## config.mk

```make
export PLATFORM = ihp-sg13g2
export DESIGN_NAME = eqed_inject_ctrl_flat
export DESIGN_NICKNAME = d
export VERILOG_FILES = /design/src/rtl/eqed_inject_ctrl_if.sv /design/src/rtl/eqed_inject_ctrl.sv /design/src/flat_wrapper.sv
export SDC_FILE = /design/constraint.sdc
export NUM_CORES = 1
export LEC_CHECK = 0
export BUFFER_PORTS_ARGS = -buffer_cell sg13g2_buf_2
export CORE_UTILIZATION = 42
export DETAILED_ROUTE_END_ITERATION = 8
export PLACE_DENSITY = 0.69
export SLEW_MARGIN = 15
export SYNTH_ARGS = -nofsm -noshare
export SYNTH_HDL_FRONTEND = slang
export SYNTH_SLANG_ARGS = --single-unit
```

## constraint.sdc

```tcl
create_clock -name clk -period 2.1 [get_ports clk]
set_clock_uncertainty 0.05 [all_clocks]
set_input_delay 0.21 -clock clk [delete_from_list [all_inputs] [get_ports clk]]
set_output_delay 0.21 -clock clk [all_outputs]
set_load 0.05 [all_outputs]
```

## src/rtl/eqed_inject_ctrl_if.sv

```systemverilog
// Request and select-bus signals between a fault-injection sequencer and the
// eqed_inject_ctrl window generator.
interface eqed_inject_ctrl_if #(
    parameter int NUM_FF = 8,
    parameter int IDX_W  = 3,
    parameter int DLY_W  = 16,
    parameter int LEN_W  = 4,
    parameter int CNT_W  = 8
) ();
    logic              cfg_valid;
    logic              cfg_ready;
    logic [IDX_W-1:0]  cfg_ff_idx;
    logic [DLY_W-1:0]  cfg_delay;
    logic [LEN_W-1:0]  cfg_len;
    logic              abort;
    logic [NUM_FF-1:0] eqed_sel;
    logic              inj_active;
    logic              inj_done;
    logic              cfg_err;
    logic [CNT_W-1:0]  inj_count;

    modport master (
        output cfg_valid, cfg_ff_idx, cfg_delay, cfg_len, abort,
        input  cfg_ready, eqed_sel, inj_active, inj_done, cfg_err, inj_count
    );

    modport slave (
        input  cfg_valid, cfg_ff_idx, cfg_delay, cfg_len, abort,
        output cfg_ready, eqed_sel, inj_active, inj_done, cfg_err, inj_count
    );
endinterface

```

## src/rtl/eqed_inject_ctrl.sv

```systemverilog
// Cycle-controlled EQED injection window generator: one request at a time drives
// a one-hot eqed_sel pulse after a programmable delay, then reports completion.
module eqed_inject_ctrl #(
    parameter int NUM_FF = 8,
    parameter int IDX_W  = 3,
    parameter int DLY_W  = 16,
    parameter int LEN_W  = 4,
    parameter int CNT_W  = 8
) (
    input  logic            clk,
    input  logic            rst,
    eqed_inject_ctrl_if.slave bus
);
    typedef enum logic [1:0] {S_IDLE, S_WAIT, S_INJECT, S_DONE} state_t;

    localparam logic [IDX_W:0] NUM_FF_W = (IDX_W + 1)'(NUM_FF);

    state_t            state_reg, state_next;
    logic [DLY_W-1:0]  dly_reg, dly_next;
    logic [LEN_W-1:0]  len_reg, len_next;
    logic [IDX_W-1:0]  idx_reg, idx_next;
    logic [NUM_FF-1:0] sel_reg, sel_next;
    logic              active_reg, active_next;
    logic              done_reg, done_next;
    logic              err_reg, err_next;
    logic              ready_reg, ready_next;
    logic [CNT_W-1:0]  count_reg, count_next;

    logic [IDX_W-1:0]  dec_idx;
    logic [NUM_FF-1:0] dec_onehot;
    logic              accept;
    logic              idx_bad;

    // A zero-delay request enters INJECT straight from IDLE, before idx_reg is
    // loaded, so the decoder looks at the live request index while idle.
    assign dec_idx = (state_reg == S_IDLE) ? bus.cfg_ff_idx : idx_reg;

    generate
        for (genvar gi = 0; gi < NUM_FF; gi++) begin : g_dec
            assign dec_onehot[gi] = (dec_idx == IDX_W'(gi));
        end
    endgenerate

    assign accept  = bus.cfg_valid && ready_reg;
    assign idx_bad = ({1'b0, bus.cfg_ff_idx} >= NUM_FF_W);

    always_comb begin
        state_next = state_reg;
        dly_next   = dly_reg;
        len_next   = len_reg;
        idx_next   = idx_reg;
        sel_next   = '0;
        done_next  = 1'b0;
        err_next   = 1'b0;
        count_next = count_reg;

        unique case (state_reg)
            S_IDLE: begin
                if (accept) begin
                    if (idx_bad) begin
                        err_next = 1'b1;
                    end else begin
                        idx_next = bus.cfg_ff_idx;
                        len_next = (bus.cfg_len == '0) ? LEN_W'(1) : bus.cfg_len;
                        if (bus.cfg_delay == '0) begin
                            state_next = S_INJECT;
                            sel_next   = dec_onehot;
                        end else begin
                            dly_next   = bus.cfg_delay;
                            state_next = S_WAIT;
                        end
                    end
                end
            end
            S_WAIT: begin
                if (bus.abort) begin
                    state_next = S_IDLE;
                end else if (dly_reg == DLY_W'(1)) begin
                    state_next = S_INJECT;
                    sel_next   = dec_onehot;
                end else begin
                    dly_next = dly_reg - DLY_W'(1);
                end
            end
            S_INJECT: begin
                if (bus.abort) begin
                    state_next = S_IDLE;
                end else if (len_reg == LEN_W'(1)) begin
                    state_next = S_DONE;
                    done_next  = 1'b1;
                    if (count_reg != '1)
                        count_next = count_reg + CNT_W'(1);
                end else begin
                    len_next = len_reg - LEN_W'(1);
                    sel_next = dec_onehot;
                end
            end
            S_DONE: begin
                state_next = S_IDLE;
            end
            default: state_next = S_IDLE;
        endcase

        ready_next  = (state_next == S_IDLE);
        active_next = |sel_next;
    end

    always_ff @(posedge clk) begin
        if (rst) begin
            state_reg  <= S_IDLE;
            dly_reg    <= '0;
            len_reg    <= '0;
            idx_reg    <= '0;
            sel_reg    <= '0;
            active_reg <= 1'b0;
            done_reg   <= 1'b0;
            err_reg    <= 1'b0;
            ready_reg  <= 1'b1;
            count_reg  <= '0;
        end else begin
            state_reg  <= state_next;
            dly_reg    <= dly_next;
            len_reg    <= len_next;
            idx_reg    <= idx_next;
            sel_reg    <= sel_next;
            active_reg <= active_next;
            done_reg   <= done_next;
            err_reg    <= err_next;
            ready_reg  <= ready_next;
            count_reg  <= count_next;
        end
    end

    assign bus.eqed_sel   = sel_reg;
    assign bus.inj_active = active_reg;
    assign bus.inj_done   = done_reg;
    assign bus.cfg_err    = err_reg;
    assign bus.cfg_ready  = ready_reg;
    assign bus.inj_count  = count_reg;
endmodule

```

## src/flat_wrapper.sv

```systemverilog
// flat-port wrapper written by rule: the top's interface ports become plain ports
module eqed_inject_ctrl_flat 
#(
    parameter int NUM_FF = 8,
    parameter int IDX_W  = 3,
    parameter int DLY_W  = 16,
    parameter int LEN_W  = 4,
    parameter int CNT_W  = 8
)
  (clk, rst, bus_cfg_valid, bus_cfg_ff_idx, bus_cfg_delay, bus_cfg_len, bus_abort, bus_cfg_ready, bus_eqed_sel, bus_inj_active, bus_inj_done, bus_cfg_err, bus_inj_count);
  eqed_inject_ctrl_if #(.NUM_FF(NUM_FF), .IDX_W(IDX_W), .DLY_W(DLY_W), .LEN_W(LEN_W), .CNT_W(CNT_W)) bus_i ();
  input  logic clk;
  input  logic rst;
  input wire logic [$bits(bus_i.cfg_valid)-1:0] bus_cfg_valid;
  input wire logic [$bits(bus_i.cfg_ff_idx)-1:0] bus_cfg_ff_idx;
  input wire logic [$bits(bus_i.cfg_delay)-1:0] bus_cfg_delay;
  input wire logic [$bits(bus_i.cfg_len)-1:0] bus_cfg_len;
  input wire logic [$bits(bus_i.abort)-1:0] bus_abort;
  output wire logic [$bits(bus_i.cfg_ready)-1:0] bus_cfg_ready;
  output wire logic [$bits(bus_i.eqed_sel)-1:0] bus_eqed_sel;
  output wire logic [$bits(bus_i.inj_active)-1:0] bus_inj_active;
  output wire logic [$bits(bus_i.inj_done)-1:0] bus_inj_done;
  output wire logic [$bits(bus_i.cfg_err)-1:0] bus_cfg_err;
  output wire logic [$bits(bus_i.inj_count)-1:0] bus_inj_count;
  assign bus_i.cfg_valid = bus_cfg_valid;
  assign bus_i.cfg_ff_idx = bus_cfg_ff_idx;
  assign bus_i.cfg_delay = bus_cfg_delay;
  assign bus_i.cfg_len = bus_cfg_len;
  assign bus_i.abort = bus_abort;
  assign bus_cfg_ready = bus_i.cfg_ready;
  assign bus_eqed_sel = bus_i.eqed_sel;
  assign bus_inj_active = bus_i.inj_active;
  assign bus_inj_done = bus_i.inj_done;
  assign bus_cfg_err = bus_i.cfg_err;
  assign bus_inj_count = bus_i.inj_count;
  eqed_inject_ctrl #(.NUM_FF(NUM_FF), .IDX_W(IDX_W), .DLY_W(DLY_W), .LEN_W(LEN_W), .CNT_W(CNT_W)) u_core (.clk(clk), .rst(rst), .bus(bus_i));
endmodule
```

# Word-level counts from Yosys, hierarchy flattened
# Cells that the tools add are included.
# classes
shift	0
n_reduce_logical	14
mux	26
n_mul	0
magnitude_cmp	0
n_bitwise	2
div_mod_pow	0
addsub	3
n_eq_ne	19
# op_table
op	count
$mux W16	4
$mux W8	6
$pmux W16 S2	1
$pmux W8 S3	1
$eq A16 B1 Y1 const B	1
$logic_not A16 Y1	1
$mux W4	4
$sub A16 B1 Y16 const B	1
$eq A3 B3 Y1 const B	4
$mux W2	6
$ne A2 B2 Y1 const B	5
$add A8 B1 Y8 const B	1
$ne A8 B8 Y1 const B	1
$pmux W2 S4	1
$pmux W4 S2	1
$reduce_and A4 Y1	2
$reduce_or A8 Y1	1
$eq A3 B2 Y1 const B	2
$reduce_and A5 Y1	1
$eq A2 B2 Y1 const B	2
$eq A4 B1 Y1 const B	1
$logic_not A2 Y1	2
$logic_not A4 Y1	1
$reduce_bool A2 Y1	2
11 further kinds	12
# word_totals
in_bits	27
mem_bits_ro	0
ram_bits	0
latch_bits	0
output_inout_bits	20
ff_bits	44
elab_cells	73
memories	0

# Longest topological paths before layout
# logic_depth
word_depth	7
mapped_depth	8
mapped_depth_nobuf	6

# Worst setup path before layout
# Ideal clock, no wire load.
# synth_timing
path_kind	register to register
start	register u_core.dly_reg[2]
end	register u_core.dly_reg[0]
setup_ps	138
period_less_slack_ps	1308
path_stages_with_launch	8
arrival_ps	1120
path_buffers	2
slack_ps	792
required_ps	1912
cell_sequence	dfrbpq_1 -> nor4_2 -> and4_1 -> a21oi_1 -> or2_1 -> buf_4 -> buf_8 -> a221oi_1
# synth_via
elab_chain_cells	3
# synth_rtl
item	line	source
start: declaration	eqed_inject_ctrl.sv:19	logic [DLY_W-1:0] dly_reg, dly_next;
start signal: assignment	eqed_inject_ctrl.sv:122	dly_reg <= dly_next;
$eq A16 B1 Y1	eqed_inject_ctrl.sv:78	end else if (dly_reg == DLY_W'(1)) begin
$ne A2 B2 Y1 (no source line)	n/a	
$reduce_and A5 Y1 (no source line)	n/a	
# No other way between the ends.
# A chain may end at the register's enable or synchronous reset.

# Worst setup path after layout
# layout_timing
start	register u_core.dly_reg[2]
end	register u_core.dly_reg[2]
# layout_via
elab_chain_cells	4
word_cells_on_any_way	7
classes_between	1 x add/sub; 2 x eq/ne; 3 x mux; 1 x reduce/logical
# layout_rtl
item	line	source
$sub A16 B1 Y16	eqed_inject_ctrl.sv:82	dly_next = dly_reg - DLY_W'(1);
$mux W16	eqed_inject_ctrl.sv:78	
$mux W16	eqed_inject_ctrl.sv:76	if (bus.abort) begin
$pmux W16 S2	eqed_inject_ctrl.sv:57	unique case (state_reg)
# Parallel ways exist; a longest one is shown, timed or not. The select of a mux whose other input is x is not followed.

==> flow_metrics.tcl <==
set metrics [dict create \
    rr_worst_depth 7 \
    synth.area.mux_share 0.0160 \
    post_drt_wl_per_cell_um 21.0 \
    post_cts_resized 0 \
    whs_path_depth 2 \
    drtAntennaViolNets 0 \
    finalCritPeriodShare 0.772 \
    multiInputGateArea_sq_mm 0.00213 \
    taps 0 \
    critPathArrivalTime_ns 1.68 \
    synth_xor_area_frac 0.0192 \
    num_vias 2248 \
    cts.clk_slew.worst_paths_ns 0.05 \
    final_nets 424 \
    ys_ff_latch 44 \
    drtIter0Drc 131 \
    slowest_delay_ns 0.33 \
    start_util 0.431 \
    area_growth_pct 18.5 \
    grt_pass1_vias 2302 \
    yosys.area_share.simple 0.276 \
    max_clock_freq_mhz 617 \
    worstReg2RegStart "u_core.dly_reg[2]" \
    dp_hpwl_um 6540 \
    dr.pass1.iters 4 \
    overflow 0 \
    dieArea_sq_mm 0.0193 \
    fp.dieW_um 139 \
    port_buffers 45 \
    antenna_found_initial 0 \
    path_class "reg -> reg" \
    cellPowerDensity_mw_per_mm2 337 \
    worstHoldEndpoint "u_core.idx_reg[2]" \
    cts_sinks 44 \
    syn-cell-area_sq_mm 0.00454 \
    diodes 0 \
    synth_comb_area_leader "simple AND/OR/NAND/NOR gates" \
    htree_levels 3 \
    total_power_mw 1.81 \
    drt-vias-per-instance 5.63 \
    path_cells "nor4_2 -> and4_1 -> a21oi_1 -> nor2_2 -> buf_1 -> o21ai_1 -> a21oi_2" \
    finalSetupTns_ns 0 \
    cp_max_fo 8 \
    power_leakage_nw 336 \
    ios 47 \
    maxCapViolCount 0 \
    avgSynthCellArea_sq_um 15.3 \
    ff_latch_area_sq_mm 0.00216 \
    clk_path_buf_depth 2 \
    peakVddDrop_mv 5.02 \
    r2r-end "u_core.dly_reg[2]" \
    yosys.area.top_type "dfrbpq_1" \
    crit_path_start_kind "flop" \
    clk_latency_ns 0.23 \
    route.detailed.drc 0 \
    yosys_warnings 1 \
    rsz0062_at_grt "false" \
    drv_fanout 0 \
    synth_cells 296 \
    largest_register_ffs 16 \
    crit_slowest_cell "nor4_2" \
    grt_usage 0.0616 \
    hp-start "rst" \
    cts_tree "done" \
    hold_viol_final 0 \
    r2r_setup_slack_ns 0.48 \
    grt_pass1_wl_um 13600 \
    place_congestion 0.484 \
    postCtsSetupRepairBufs 0 \
    fill_cells 660 \
    grt_start_max_net_pins 9 \
    core_area_sq_mm 0.0105 \
    cts_buffers 9 \
    yosys-top-cells-area "dfrbpq_1 (48%), o21ai_1 (6.2%), nand2_1 (5.1%)" \
    drv_slew 0 \
    critPathCaptureType "flop" \
    ys_seq_area_frac 0.475 \
    status "completed" \
    rows 27 \
    finalCriticalPeriod_ns 1.62 \
    tightestPinTransition_ns 0.341 \
    dieHeight_um 139 \
    crit_required_ns 2.16 \
    synth_compound_area_frac 0.159 \
    drive_gt1_frac 0.168 \
    holdWs_ns 0.106 \
    synth_top_area_share 0.475 \
    slew-limit-headroom 0.864 \
    setup_viol 0 \
    hold_buffers 0 \
    hp-class "in -> reg" \
    clock_tree.root_cell "buf_4" \
    wl_um 8360 \
    fin_util 0.510 \
    synth_cell_type_count 35 \
]
-- synthesized netlist by cell type --
cell type and number:
nor2_1 27, nor2b_2 1, nand2b_1 3, inv_1 14, dfrbpq_1 44, nor4_1 7
and2_1 11, buf_1 11, a21o_1 2, or2_2 2, or3_1 1, nand3b_1 3
a22oi_1 4, or2_1 4, mux2_1 4, and3_1 2, a21oi_2 7, nand3_1 8
xor2_1 4, nand4_1 4, tielo 1, nor4_2 2, tiehi 1, and4_1 2
o21ai_1 31, nor3_1 22, a221oi_1 3, or4_1 2, xnor2_1 2, nand2_1 32
buf_8 2, buf_4 2, nor2b_1 5, nor2_2 1, a21oi_1 25
-- critical path, delay by kind of cell, from the launching register on --
kind	cells	cell delay [ns]
simple gates	3	0.73
compound gates	3	0.31
flops	1	0.21
buf+inv	1	0.20
-- area by class of cell --
| class | instances | share of cell area |
|---|---|---|
| Multi-Input combinational cell | 221 | 0.397 |
| Sequential cell | 44 | 0.401 |
| Clock buffer | 9 | 0.0243 |
| Inverter | 14 | 0.0142 |
| Timing Repair Buffer | 62 | 0.0989 |
| Clock inverter | 4 | 0.00405 |
| Tie cell | 45 | 0.0607 |
-- report_power, final --
group	internal [mW]	switching, mW
registers	1.18	0.0277
logic	0.0967	0.152
clock network	0.163	0.190
total	1.44	0.370
-- metrics by stage --
stage                     cells  setup WS [ns]  instance area (sq um)
after floorplan             339          0.792                   4850
after global placement      386          0.533                   5220
after detailed placement    386          0.492                   5220
after CTS                   399          0.482                   5380
after global routing        399          0.352                   5380
final                       399          0.479                   5380
-- worst max-delay path by stage --
stage                      start            endpoint  slack, ns
2_1_floorplan  u_core.dly_reg[2]   u_core.dly_reg[0]       0.79
3_3_place_gp    bus_cfg_delay[0]   u_core.dly_reg[2]       0.53
3_5_place_dp    bus_cfg_delay[0]   u_core.dly_reg[2]       0.49
4_1_cts        u_core.dly_reg[2]   u_core.dly_reg[2]       0.48
5_1_grt        u_core.dly_reg[2]  u_core.dly_reg[14]       0.35
6_report       u_core.dly_reg[2]   u_core.dly_reg[2]       0.48
-- cells by family (layout without fill, tap and decap cells) --
group                     Yosys count  count (layout)
AOI/OAI and AO/OA                  72              72
xor gates and xnor gates            6               6
buffers and inverters              29              89
DFF                                44              44
muxes                               4               4
other                               2              45
and+or+nand+nor                   139             139
-- layer usage --
| layer | track usage | wire [um] |
|---|---|---|
| Metal2 | 0.164 | 4590 |
| Metal3 | 0.0917 | 3530 |
| Metal4 | 0 | 241 |
| Metal5 | 0 | 0 |
-- placed cells by master (no fill, tap or decap) --
cell,instances
nand3b_1,3
nor4_1,7
or2_2,2
xnor2_1,2
dfrbpq_1,44
and3_1,2
nand2b_1,3
xor2_1,4
nand4_1,4
or2_1,4
or4_1,2
nor4_2,2
a21o_1,2
and2_1,11
nor2b_2,1
nor2b_1,5
a21oi_2,7
inv_1,18
a21oi_1,25
buf_1,17
a221oi_1,3
tiehi,44
buf_4,9
o21ai_1,31
nor2_2,1
a22oi_1,4
nor3_1,22
mux2_1,4
and4_1,2
nor2_1,27
buf_2,45
nand2_1,32
nand3_1,8
or3_1,1
tielo,1
(Power assumes the default switching activity.)
